===== src/rtl/imem_fetch_queue.sv =====
// imem_fetch_queue: instruction memory with an autonomous sequential fetch
// PC, a registered array read, and a QDEPTH-entry prefetch FIFO drained by
// decode through a valid/ready handshake. Redirects flush the queue and
// restart fetch at a new address.
// Optional feature macro: IMEM_LOAD_EN enables the run-time program-load
// write port. Without it the array is a ROM and the load_* ports are ignored.
module imem_fetch_queue #(
  parameter int          DATA_W    = 32,
  parameter int          ADDR_W    = 7,
  parameter int          QDEPTH    = 4,
  parameter int unsigned RESET_PC  = 0,
  parameter string       INIT_FILE = ""
) (
  input  logic                        clka,
  input  logic                        rsta_n,
  input  logic                        redirect_valid,
  input  logic [ADDR_W-1:0]           redirect_addr,
  output logic                        fetch_valid,
  input  logic                        fetch_ready,
  output logic [DATA_W-1:0]           fetch_instr,
  output logic [ADDR_W-1:0]           fetch_addr,
  input  logic                        load_we,
  input  logic [ADDR_W-1:0]           load_addr,
  input  logic [DATA_W-1:0]           load_data,
  output logic [$clog2(QDEPTH):0]     q_count
);

  localparam int DEPTH = 1 << ADDR_W;
  localparam int PTR_W = $clog2(QDEPTH);
  localparam int CNT_W = PTR_W + 1;

  // Storage
  logic [DATA_W-1:0] r_mem     [DEPTH];
  logic [DATA_W-1:0] r_q_instr [QDEPTH];
  logic [ADDR_W-1:0] r_q_addr  [QDEPTH];

  // Fetch / read pipeline state
  logic [ADDR_W-1:0] r_pc;
  logic              r_rd_valid;
  logic [ADDR_W-1:0] r_rd_addr;
  logic [DATA_W-1:0] r_rd_data;

  // Queue bookkeeping
  logic [PTR_W-1:0]  r_wptr;
  logic [PTR_W-1:0]  r_rptr;
  logic [CNT_W-1:0]  r_count;

  // Registered head outputs
  logic              r_out_valid;
  logic [DATA_W-1:0] r_out_instr;
  logic [ADDR_W-1:0] r_out_addr;

  // Combinational control
  logic              w_pop;
  logic              w_push;
  logic [CNT_W:0]    w_occ;
  logic              w_issue;
  logic [ADDR_W-1:0] w_issue_addr;
  logic [CNT_W-1:0]  w_next_count;
  logic [CNT_W-1:0]  w_cnt_after_pop;
  logic [PTR_W-1:0]  w_rptr_next;
  logic              w_next_valid;
  logic [DATA_W-1:0] w_next_instr;
  logic [ADDR_W-1:0] w_next_addr;

  // Handshake, issue decision and queue occupancy arithmetic.
  always_comb begin
    w_pop           = r_out_valid & fetch_ready;
    // A redirect discards whatever read is in flight, so nothing is pushed.
    w_push          = r_rd_valid & ~redirect_valid;
    // pop <= count always holds, so this never underflows.
    w_occ           = {1'b0, r_count} + (CNT_W+1)'(r_rd_valid) - (CNT_W+1)'(w_pop);
    w_cnt_after_pop = r_count - CNT_W'(w_pop);
    w_rptr_next     = r_rptr + PTR_W'(w_pop);
    if (redirect_valid) begin
      w_issue      = 1'b1;
      w_issue_addr = redirect_addr;
      w_next_count = '0;
    end else begin
      w_issue      = (w_occ < (CNT_W+1)'(QDEPTH));
      w_issue_addr = r_pc;
      w_next_count = w_cnt_after_pop + CNT_W'(w_push);
    end
  end

  // Next queue head: surviving old entry first, else the word being pushed.
  always_comb begin
    w_next_valid = 1'b0;
    w_next_instr = '0;
    w_next_addr  = '0;
    if (redirect_valid) begin
      w_next_valid = 1'b0;
    end else if (w_cnt_after_pop != '0) begin
      w_next_valid = 1'b1;
      w_next_instr = r_q_instr[w_rptr_next];
      w_next_addr  = r_q_addr[w_rptr_next];
    end else if (w_push) begin
      w_next_valid = 1'b1;
      w_next_instr = r_rd_data;
      w_next_addr  = r_rd_addr;
    end else begin
      w_next_valid = 1'b0;
    end
  end

  // Array write port (read-first) and registered read of the issuing address.
  always_ff @(posedge clka) begin
`ifdef IMEM_LOAD_EN
    if (rsta_n && load_we) begin
      r_mem[load_addr] <= load_data;
    end
`endif
    r_rd_data <= r_mem[w_issue_addr];
  end

`ifndef IMEM_LOAD_EN
  // Load port is present but has no effect in the read-only build.
  logic w_load_unused;
  assign w_load_unused = load_we ^ (^load_addr) ^ (^load_data);
`endif

  // Fetch PC and in-flight read tag.
  always_ff @(posedge clka) begin
    if (!rsta_n) begin
      r_pc       <= ADDR_W'(RESET_PC);
      r_rd_valid <= 1'b0;
      r_rd_addr  <= '0;
    end else begin
      r_rd_valid <= w_issue;
      if (w_issue) begin
        r_rd_addr <= w_issue_addr;
        r_pc      <= w_issue_addr + ADDR_W'(1);
      end
    end
  end

  // Queue pointers and occupancy; a redirect empties the queue.
  always_ff @(posedge clka) begin
    if (!rsta_n) begin
      r_wptr  <= '0;
      r_rptr  <= '0;
      r_count <= '0;
    end else if (redirect_valid) begin
      r_wptr  <= '0;
      r_rptr  <= '0;
      r_count <= '0;
    end else begin
      if (w_push) begin
        r_wptr <= r_wptr + PTR_W'(1);
      end
      r_rptr  <= w_rptr_next;
      r_count <= w_next_count;
    end
  end

  // Queue entry storage, written at the tail on a push.
  always_ff @(posedge clka) begin
    if (rsta_n && w_push) begin
      r_q_instr[r_wptr] <= r_rd_data;
      r_q_addr[r_wptr]  <= r_rd_addr;
    end
  end

  // Registered head outputs; zero whenever the queue is empty.
  always_ff @(posedge clka) begin
    if (!rsta_n) begin
      r_out_valid <= 1'b0;
      r_out_instr <= '0;
      r_out_addr  <= '0;
    end else begin
      r_out_valid <= w_next_valid;
      r_out_instr <= w_next_instr;
      r_out_addr  <= w_next_addr;
    end
  end

  assign fetch_valid = r_out_valid;
  assign fetch_instr = r_out_instr;
  assign fetch_addr  = r_out_addr;
  assign q_count     = r_count;

endmodule


===== config.mk =====
export PLATFORM = ihp-sg13g2
export DESIGN_NAME = imem_fetch_queue
export DESIGN_NICKNAME = d
export VERILOG_FILES = /design/src/rtl/imem_fetch_queue.sv
export SDC_FILE = /design/constraint.sdc
export NUM_CORES = 1
export LEC_CHECK = 0
export BUFFER_PORTS_ARGS = -buffer_cell sg13g2_buf_4
export CAP_MARGIN = 40
export CELL_PAD_IN_SITES_DETAIL_PLACEMENT = 0
export CELL_PAD_IN_SITES_GLOBAL_PLACEMENT = 2
export CORE_ASPECT_RATIO = 0.75
export CORE_MARGIN = 24
export CORE_UTILIZATION = 35
export CTS_BUF_LIST = sg13g2_buf_16
export DETAILED_ROUTE_END_ITERATION = 10
export GPL_TIMING_DRIVEN = 0
export PLACE_DENSITY = 0.85
export SETUP_SLACK_MARGIN = 0.15
export SYNTH_ARGS = -nofsm -noshare
export SYNTH_HDL_FRONTEND = slang
export SYNTH_MEMORY_MAX_BITS = 65536
export SYNTH_SLANG_ARGS = --single-unit

===== constraint.sdc =====
create_clock -name clka -period 1.4 [get_ports clka]
set_clock_uncertainty 0.05 [all_clocks]
set_input_delay 0 -clock clka [delete_from_list [all_inputs] [get_ports clka]]
set_output_delay 0 -clock clka [all_outputs]
set_load 0.05 [all_outputs]

==> flow_metrics.py, run 1 <==
metrics = {
    "final_layout": {
        "fill_cells": 909,
        "diodes": 0,
        "multiInputGateArea_um2": 2500,
        "drive_gt1_share_pct": 16.2,
        "fin_cells": 501,
        "ff_latch_area_um2": 2850,
        "syn_to_final_growth_pct": 41.3,
        "fin_nets": 539,
    },
    "grt": {
        "grt-busiest-layer": "Metal2",
        "use_metal4_pct": 0.0558,
        "grt_pass1_wl_um": 17200,
        "track_usage_pct": 4.89,
        "grt_util_metal2_pct": 11.6,
        "antenna_found_initial": 0,
        "grt_max_degree": 17,
        "overflow": 0,
        "grt_pass1_vias": 2615,
        "globalRoutemetal3Util_pct": 8.23,
    },
    "route": {
        "antenna_left": 0,
        "drt-pass1-iter-count": 4,
        "drt-vias-per-instance": 4.94,
        "drt_first_iter_violations": 140,
        "post_drt_wl_per_cell_um": 21.8,
        "drc_errors": 0,
        "drt_wl_total_um": 10900,
        "vias": 2477,
    },
    "timing": {
        "rsz0062_at_grt": "true",
        "drv_slew": 0,
        "worst_slew_pin_slew_ns": 0.218,
        "relSlewSlack_pct": 91.3,
        "min_period_over_period_pct": 89.3,
        "tns_ns": 0,
        "fmax_mhz": 800,
        "final.min_clock_period_ns": 1.25,
        "hold_violations": 0,
        "finalSetupViolCount": 0,
        "fanout_violations": 1,
    },
    "placement": {
        "placedCellCount": 438,
        "place.gp.congestion": 0.486,
        "hpwl_um": 8310,
        "portBuffers": 20,
    },
    "synthesis": {
        "syn_area_per_cell_um2": 18.0,
        "synthesis.area_um2": 5790,
        "synth_top_area_cell": "dfrbpq_1",
        "synthesis.instances": 321,
        "ys_types": 33,
        "yosysTopAreaCellShare_pct": 49.1,
        "ys_seq_area_share_pct": 49.1,
        "synth_common_cells": "dfrbpq_1, mux2_1, buf_1",
        "yosys_register_bits": 58,
        "ys_top_cells_by_area": "dfrbpq_1, mux2_1, buf_1",
        "yosysWarnings": 2,
        "synth_flop_cell": "dfrbpq_1",
        "yosysMostFrequentCell": "dfrbpq_1",
    },
    "clock_tree": {
        "cts_buffers": 17,
        "cts_tree": "built",
        "root_buffer": "buf_16",
        "cts.sinks": 58,
        "clock_latency_ns": 0.21,
        "htreeDepth": 4,
        "clk_path_buf_depth": 2,
        "clk_pin_slew_ns": 0.02,
    },
    "pwr": {
        "ir_drop_mv": 11.0,
        "p_per_area_nw_per_um2": 657,
        "leakagePower_nw": 523,
        "finalPower_mw": 5.37,
    },
    "worst_setup_path": {
        "end_kind": "flop",
        "start_kind": "flop",
        "path_class": "reg2reg",
        "worst-endpoint-required_ns": 1.43,
        "crit_fanout": 8,
        "arrival_ns": 1.28,
    },
    "run_status": {
        "status": "finished with violations",
        "violations": "max-fanout violations",
    },
    "die": {
        "die_h_um": 159,
        "die-area_um2": 31300,
        "start_util_pct": 36.9,
        "ioPinCount": 94,
        "core_um2": 15700,
        "core.rowCount": 28,
        "die_x_um": 197,
        "n_tap_cell": 0,
    },
    "run": {
        "drv_cap": 0,
    },
    "min_path": {
        "min_path_type": "in2reg",
    },
}
==> final cells by class <==
class                   count  share of cell area (%)
clock inverters            15                   0.998
repair buffers             60                    10.4
flip-flops and latches     58                    34.8
plain buffers              45                    4.75
inverters                  16                    1.06
tie cells                  90                    7.99
clock buffers              17                    9.43
multi-input cells         200                    30.5
==> path summary, 6_finish.rpt <==
path                                               start                   endpoint  slack [ns]  depth (start not counted)
worst min-delay path                    redirect_addr[4]       r_pc[4]$_SDFFE_PN0P_        0.01                          4
worst max register to register    fetch_valid$_SDFF_PP0_  r_rd_addr[6]$_SDFFE_PN0P_        0.15                          9
worst min register to register  r_q_addr[2][1]$_DFFE_PP_   r_q_addr[2][1]$_DFFE_PP_        0.26                          1
worst max-delay path              fetch_valid$_SDFF_PP0_  r_rd_addr[6]$_SDFFE_PN0P_        0.15                          9
==> sequential cells by signal (all words and copies together), names as in the netlist <==
signal       flops
fetch_addr       7
fetch_valid      1
q_count          3
r_pc             7
r_q_addr        28
r_rd_addr        7
r_rd_valid       1
r_rptr           2
r_wptr           2
==> where the power goes <==
group          total [mW]  internal (mW)  switching, mW
logic               0.469          0.206          0.263
clock network        2.45           1.78          0.669
registers            2.45           2.40         0.0562
==> metal layers <==
metal / vias to the layer above / wire length (um)
Metal5: - / 0
Metal3: 25 / 4910
Metal1: 1385 / -
Metal2: 1067 / 5920
Metal4: 0 / 113
==> through the flow <==
stage / cell area [um^2] / util, % / hold slack, ns / setup WS [ns]
floorplan: 6430 / - / 0.0943 / 0.101
global placement: 6720 / 42.8 / 0.193 / -0.108
detailed placement: 6790 / 43.3 / 0.192 / -0.249
CTS: 8060 / 51.3 / 0.00295 / 0.140
global route: 8180 / 52.1 / 0.0179 / 0.0510
finish: 8180 / 52.1 / 0.0150 / 0.149
==> cell families after synthesis <==
group | count (synthesis) | synth area share [%]
compound gates | 47 | 8.99
xor+xnor | 11 | 2.76
buf+inv | 61 | 7.87
flops | 58 | 49.1
mux | 52 | 16.6
other cells | 2 | 0.251
simple gates | 90 | 14.4
==> timing repair <==
item                                   in CTS  in global routing
pin swaps                                  11                 13
setup endpoints to repair                  50                 49
hold buffers                                6                  0
setup buffers                              20                  5
gates resized for setup                    15                 14
endpoints found under the hold margin       7                  0
==> worst max-delay path, stage by stage (launching register included) <==
cell	delay [ns]
dfrbpq_2	0.19
and2_2	0.10
buf_8	0.08
and2_1	0.07
a221oi_1	0.12
buf_2	0.13
buf_8	0.09
buf_16	0.07
mux2_1	0.16
a21oi_2	0.06
==> cells in the final DEF (no fill, tap or decap), types with 4 or more instances in the layout <==
cell and count:
tiehi 58, a21oi_1 11, a21oi_2 6, nor3_2 4
a21o_1 10, dlygate4sd3_1 6, o21ai_1 10, and4_1 4
nand2_1 17, dfrbpq_2 4, nor2_1 17, buf_16 19
buf_1 56, xnor2_1 8, buf_8 11, buf_2 9
and2_1 5, mux2_1 51, dfrbpq_1 54, inv_1 31
buf_4 21, a22oi_1 8, tielo 32, nor3_1 6
nand3_1 19
No activity file was read; power rests on OpenSTA's default activity.
==> run 2: changes to the inputs <==
==> constraint.sdc (replaced) <==
create_clock -name clka -period 1.4 [get_ports clka]
set_clock_uncertainty 0.05 [all_clocks]
set_input_delay 0.28 -clock clka [delete_from_list [all_inputs] [get_ports clka]]
set_output_delay 0.28 -clock clka [all_outputs]
set_load 0.05 [all_outputs]
==> run 2 against run 1 <==
  * The run still ends with max-fanout violations unresolved
  * Sequential power about the same
  * Critical path depth unchanged
  * Via count increased by 1.4%
  * Non-clock buffer count shrank 3
  * Hold slack better by 0.24 ns
  * Final cell count is 0.60% lower
  * Sequential cell count stayed put
  * Clock-buffer cell count stayed put
  * Register-to-register slack got worse by 0.02 ns
==> flow_metrics.py, run 2 (synthesis results as in run 1) <==
metrics = {
    "clock_tree": {
        "clock_latency_ns": 0.21,
        "clk_path_buf_depth": 2,
        "cts_buffers": 17,
        "htreeDepth": 4,
        "root_buffer": "buf_16",
        "cts_tree": "built",
        "clk_pin_slew_ns": 0.02,
        "cts.sinks": 58,
    },
    "placement": {
        "hpwl_um": 8370,
        "portBuffers": 20,
        "place.gp.congestion": 0.486,
        "post-place-ws_ns": -0.483,
    },
    "route": {
        "drt_first_iter_violations": 167,
        "drc_errors": 0,
        "vias": 2511,
        "post_drt_wl_per_cell_um": 23.3,
        "drt_wl_total_um": 11600,
        "drt-pass1-iter-count": 4,
        "drt-vias-per-instance": 5.04,
        "antenna_left": 0,
    },
    "min_path": {
        "min_path_type": "in2reg",
        "min_from": "redirect_addr[2]",
    },
    "grt": {
        "grt_max_degree": 17,
        "grt_pass1_wl_um": 18100,
        "grt_pass1_vias": 2706,
        "antenna_found_initial": 0,
        "overflow": 0,
        "track_usage_pct": 5.14,
    },
    "timing": {
        "rsz0062_at_grt": "true",
        "worst_slack_ns": 0.126,
        "hold_violations": 0,
        "finalSetupViolCount": 0,
        "fanout_violations": 1,
        "fmax_mhz": 785,
        "min_period_over_period_pct": 91.0,
        "relSlewSlack_pct": 88.8,
        "drv_slew": 0,
        "final.min_clock_period_ns": 1.27,
        "worst_slew_pin_slew_ns": 0.280,
    },
    "worst_setup_path": {
        "path_class": "reg2reg",
        "worst-endpoint-required_ns": 1.43,
        "r2r-start": "fetch_valid$_SDFF_PP0_",
        "start_kind": "flop",
        "crit_fanout": 8,
        "arrival_ns": 1.31,
        "end_kind": "flop",
        "startpoint": "fetch_valid$_SDFF_PP0_",
    },
    "die": {
        "core_um2": 15700,
        "die_x_um": 197,
        "start_util_pct": 36.9,
        "n_tap_cell": 0,
        "core.rowCount": 28,
        "die-area_um2": 31300,
        "ioPinCount": 94,
        "die_h_um": 159,
    },
    "final_layout": {
        "largest_register_ffs": 28,
        "ff_latch_area_um2": 2850,
        "final_common_cell": "tiehi",
        "fill_cells": 881,
        "largest_register": "r_q_addr",
        "fin_nets": 536,
        "syn_to_final_growth_pct": 41.6,
        "drive_gt1_share_pct": 17.5,
        "final_cell_mix": "tiehi, dfrbpq_1, buf_1",
        "multiInputGateArea_um2": 2490,
        "diodes": 0,
        "final_util_pct": 52.2,
    },
    "run": {
        "drv_cap": 0,
    },
    "run_status": {
        "violations": "max-fanout violations",
        "status": "finished with violations",
    },
    "pwr": {
        "finalPower_mw": 5.39,
        "p_per_area_nw_per_um2": 657,
        "leakagePower_nw": 527,
        "ir_drop_mv": 8.48,
    },
}
run 2: area by class of cell:
cell class / count / area share, %
Sequential cell: 58 / 34.8
Multi-Input combinational cell: 200 / 30.4
Timing Repair Buffer: 57 / 10.2
Clock buffer: 17 / 9.41
Tie cell: 90 / 7.97
Buffer: 45 / 5.20
Inverter: 16 / 1.06
Clock inverter: 15 / 0.996
run 2: through the flow:
stage / TNS [ns] / area (um^2) / hold slack (ns) / std cells
after global placement: -7.92 / 6720 / 0.258 / 429
after CTS: 0 / 8070 / 0.250 / 492
after floorplan: 0 / 6430 / 0.249 / 409
after global routing: 0 / 8200 / 0.255 / 498
after detailed placement: -10.84 / 6790 / 0.260 / 438
final: 0 / 8200 / 0.258 / 498
run 2: final timing paths:
| kind | to | slack [ns] | cells past startpoint |
|---|---|---|---|
| worst min-delay path | r_rd_addr[2]$_SDFFE_PN0P_ | 0.26 | 3 |
| worst max-delay path | r_rd_addr[5]$_SDFFE_PN0P_ | 0.13 | 9 |
| worst min register to register | r_q_addr[1][6]$_DFFE_PP_ | 0.26 | 1 |
| worst max register to register | r_rd_addr[5]$_SDFFE_PN0P_ | 0.13 | 9 |
run 2: what timing repair did:
action,4_1_cts,5_1_grt
setup buffers,22,6
setup endpoints to repair,51,49
resized for setup,22,13
hold buffers,0,0
pin swaps,13,10
run 2: critical path: stages, from the launching register on:
cell and delay [ns]:
dfrbpq_2 0.19, and2_2 0.09, buf_8 0.08, and2_1 0.07, a221oi_1 0.13, buf_2 0.14, buf_8 0.09, buf_16 0.07
mux2_1 0.16, a21oi_2 0.07
run 2: metal layers:
metal	share of wire [%]	routed length, um	track usage, %
Metal5	0	0	0
Metal2	52	6010	12.0
Metal4	2.1	239	0.112
Metal3	46	5340	8.79
run 2: where the power goes:
part	internal [mW]	total, mW	switching, mW
registers	2.40	2.46	0.0588
logic	0.211	0.478	0.267
clock network	1.78	2.45	0.670
==> run 3: changes to the inputs <==
- ABC_AREA: default -> 1
- CORE_UTILIZATION: 35 -> 33
==> run 3 against run 2 <==
  * The flow still finishes with violations (max-fanout violations)
  * Final cell count grew 8.2%
  * Clock-buffer cell count stayed put
  * Wire length increased by 1.3%
  * Worst setup slack gained 0.046 ns
  * Register-to-register slack better by 0.05 ns
  * Non-clock buffer count rose by 5
  * Largest power group unchanged
==> flow_metrics.py, run 3 <==
metrics = {
    "final_layout": {
        "final_util_pct": 49.3,
        "largest_register": "r_q_addr",
        "multiInputGateArea_um2": 2240,
        "fin_nets": 586,
        "final_cell_mix": "tiehi, dfrbpq_1, nand2_1, buf_1, tielo",
        "diodes": 0,
        "syn_to_final_growth_pct": 45.8,
        "fill_cells": 983,
        "drive_gt1_share_pct": 25.8,
        "fin_cells": 539,
        "final_common_cell": "tiehi",
        "largest_register_ffs": 28,
        "ff_latch_area_um2": 2840,
        "stdcell_area_um2": 8060,
    },
    "worst_setup_path": {
        "startpoint": "fetch_valid$_SDFF_PP0_",
        "r2r-start": "fetch_valid$_SDFF_PP0_",
        "end_kind": "flop",
        "max_stage_delay_ns": 0.18,
        "path_class": "reg2reg",
        "path_buf_inv": 3,
        "crit_fanout": 5,
        "cpMostUsedCell": "nand2_2",
        "start_kind": "flop",
        "arrival_ns": 1.26,
        "regToRegSetupSlack_ns": 0.17,
        "crit_chain": "nand2_2 -> nor4_2 -> inv_1 -> nand3_1 -> nand2_2 -> buf_2 -> buf_8 -> nor2_1 -> nor3_2",
        "worst-endpoint-required_ns": 1.43,
        "cpMaxStageDelayCell": "dfrbpq_2",
        "path_delay_family": "simple AND/OR/NAND/NOR gates",
    },
    "grt": {
        "overflow": 0,
        "grt_pass1_vias": 2640,
        "antenna_found_initial": 0,
        "track_usage_pct": 5.06,
        "grt_max_degree": 17,
        "grt_pass1_wl_um": 17700,
    },
    "route": {
        "drt_first_iter_violations": 106,
        "drt_wl_total_um": 11700,
        "drt-pass1-iter-count": 4,
        "dr.max_layer_used": "Metal4",
        "wl_metal2_um": 6460,
        "vias": 2542,
        "antenna_left": 0,
        "metal4WireLength_um": 22,
        "drc_errors": 0,
        "drt-vias-per-instance": 4.72,
        "dr_wl_metal3_um": 5250,
        "post_drt_wl_per_cell_um": 21.8,
    },
    "synthesis": {
        "synthesis.instances": 365,
        "synth_common_cells": "nand2_1, dfrbpq_1, nor2_1",
        "synth_flop_cell": "dfrbpq_1",
        "yosys_register_bits": 58,
        "yosysWarnings": 2,
        "synthesis.area_um2": 5530,
        "ys_types": 31,
        "synth_top_area_cell": "dfrbpq_1",
        "yosysTopAreaCellShare_pct": 51.4,
        "syn_area_per_cell_um2": 15.2,
        "ys_top_cells_by_area": "dfrbpq_1, nand2_1, a21oi_1",
        "ys_seq_area_share_pct": 51.4,
        "yosysMostFrequentCell": "nand2_1",
    },
    "timing": {
        "drv_slew": 0,
        "hold_violations": 0,
        "finalSetupViolCount": 0,
        "fmax_mhz": 815,
        "rsz0062_at_grt": "true",
        "worst_slack_ns": 0.172,
        "final.min_clock_period_ns": 1.23,
        "worst_slew_pin_slew_ns": 0.277,
        "relSlewSlack_pct": 89.0,
        "min_period_over_period_pct": 87.7,
        "fanout_violations": 1,
    },
    "placement": {
        "hpwl_um": 8660,
        "place.gp.congestion": 0.479,
        "portBuffers": 21,
        "placedCellCount": 486,
        "post-place-ws_ns": -0.390,
        "placed_area_um2": 6560,
    },
    "min_path": {
        "min_path_type": "in2reg",
        "min_from": "rsta_n",
    },
    "pwr": {
        "ir_drop_mv": 9.21,
        "leakagePower_nw": 572,
        "p_per_area_nw_per_um2": 656,
        "finalPower_mw": 5.29,
    },
    "run": {
        "drv_cap": 0,
    },
    "clock_tree": {
        "clk_pin_slew_ns": 0.02,
        "clock_latency_ns": 0.21,
        "cts_buffers": 17,
        "cts.sinks": 58,
        "root_buffer": "buf_16",
        "clk_path_buf_depth": 2,
        "cts_tree": "built",
        "htreeDepth": 4,
    },
    "die": {
        "die_h_um": 160,
        "core.rowCount": 29,
        "start_util_pct": 33.8,
        "ioPinCount": 94,
        "core_um2": 16400,
        "die_x_um": 198,
        "die-area_um2": 31600,
        "n_tap_cell": 0,
    },
    "run_status": {
        "violations": "max-fanout violations",
        "status": "finished with violations",
    },
}
==> run 3: cell count changes in the layout (fill, tap and decap cells not counted), moves of 11 or more <==
cell	previous run	this run
nor2_1	17	29
nand2_2	2	27
a21oi_1	11	22
nand2_1	18	55
o21ai_1	10	21
mux2_1	51	1
==> run 3: worst register-to-register path, stage delays in order (launching register included) <==
cell and delay (ns):
dfrbpq_2 0.18, nand2_2 0.09, nor4_2 0.18, inv_1 0.05
nand3_1 0.06, nand2_2 0.14, buf_2 0.12, buf_8 0.08
nor2_1 0.09, nor3_2 0.06
==> run 3: final cells by class <==
class                   instances  area share, %
plain buffers                  44           5.58
clock buffers                  17           9.56
clock inverters                 6          0.405
inverters                      27           2.14
multi-input cells             234           27.7
flip-flops and latches         58           35.3
tie cells                      90           8.10
repair buffers                 63           11.2
==> run 3: final timing paths <==
check / end / cells past startpoint
setup / recovery: r_rd_addr[6]$_SDFFE_PN0P_ / 9
hold / removal: r_pc[5]$_SDFFE_PN0P_ / 3
hold reg to reg: r_q_addr[0][6]$_DFFE_PP_ / 2
setup reg to reg: r_rd_addr[6]$_SDFFE_PN0P_ / 9
==> run 3: cell families (layout without fill, tap and decap cells) <==
| logic type | after synthesis | in the layout | share of synthesized area, % |
|---|---|---|---|
| AO/OA/AOI/OAI | 53 | 53 | 8.69 |
| buffers and inverters | 71 | 157 | 11.2 |
| other | 2 | 90 | 0.262 |
| XOR/XNOR | 6 | 6 | 1.57 |
| multiplexers | 1 | 1 | 0.328 |
| flip-flops | 58 | 58 | 51.4 |
| AND/OR/NAND/NOR | 174 | 174 | 26.6 |
==> run 3: where the power goes <==
| part | total (mW) | internal [mW] | switching [mW] |
|---|---|---|---|
| clock network | 2.39 | 1.76 | 0.633 |
| logic | 0.465 | 0.178 | 0.288 |
| registers | 2.43 | 2.39 | 0.0456 |
==> run 3: layer usage <==
layer | GRT usage [%] | vias to the layer above
Metal1 | - | 1449
Metal2 | 11.8 | 1083
Metal3 | 8.72 | 10
Metal4 | 0 | 0
Metal5 | 0 | -
==> run 3: repair_timing <==
item,CTS,global route
endpoints found under the hold margin,0,0
hold buffers,0,0
pin swaps,7,23
setup endpoints to repair,47,44
gates resized for setup,13,71
setup buffers,15,15
==> run 3: stage by stage <==
| stage | setup TNS [ns] | hold slack, ns |
|---|---|---|
| final | 0 | 0.202 |
| after CTS | 0 | 0.186 |
| after detailed placement | -10.13 | 0.233 |
| after global routing | 0 | 0.181 |
| after global placement | -0.986 | 0.229 |
| after floorplan | 0 | 0.218 |
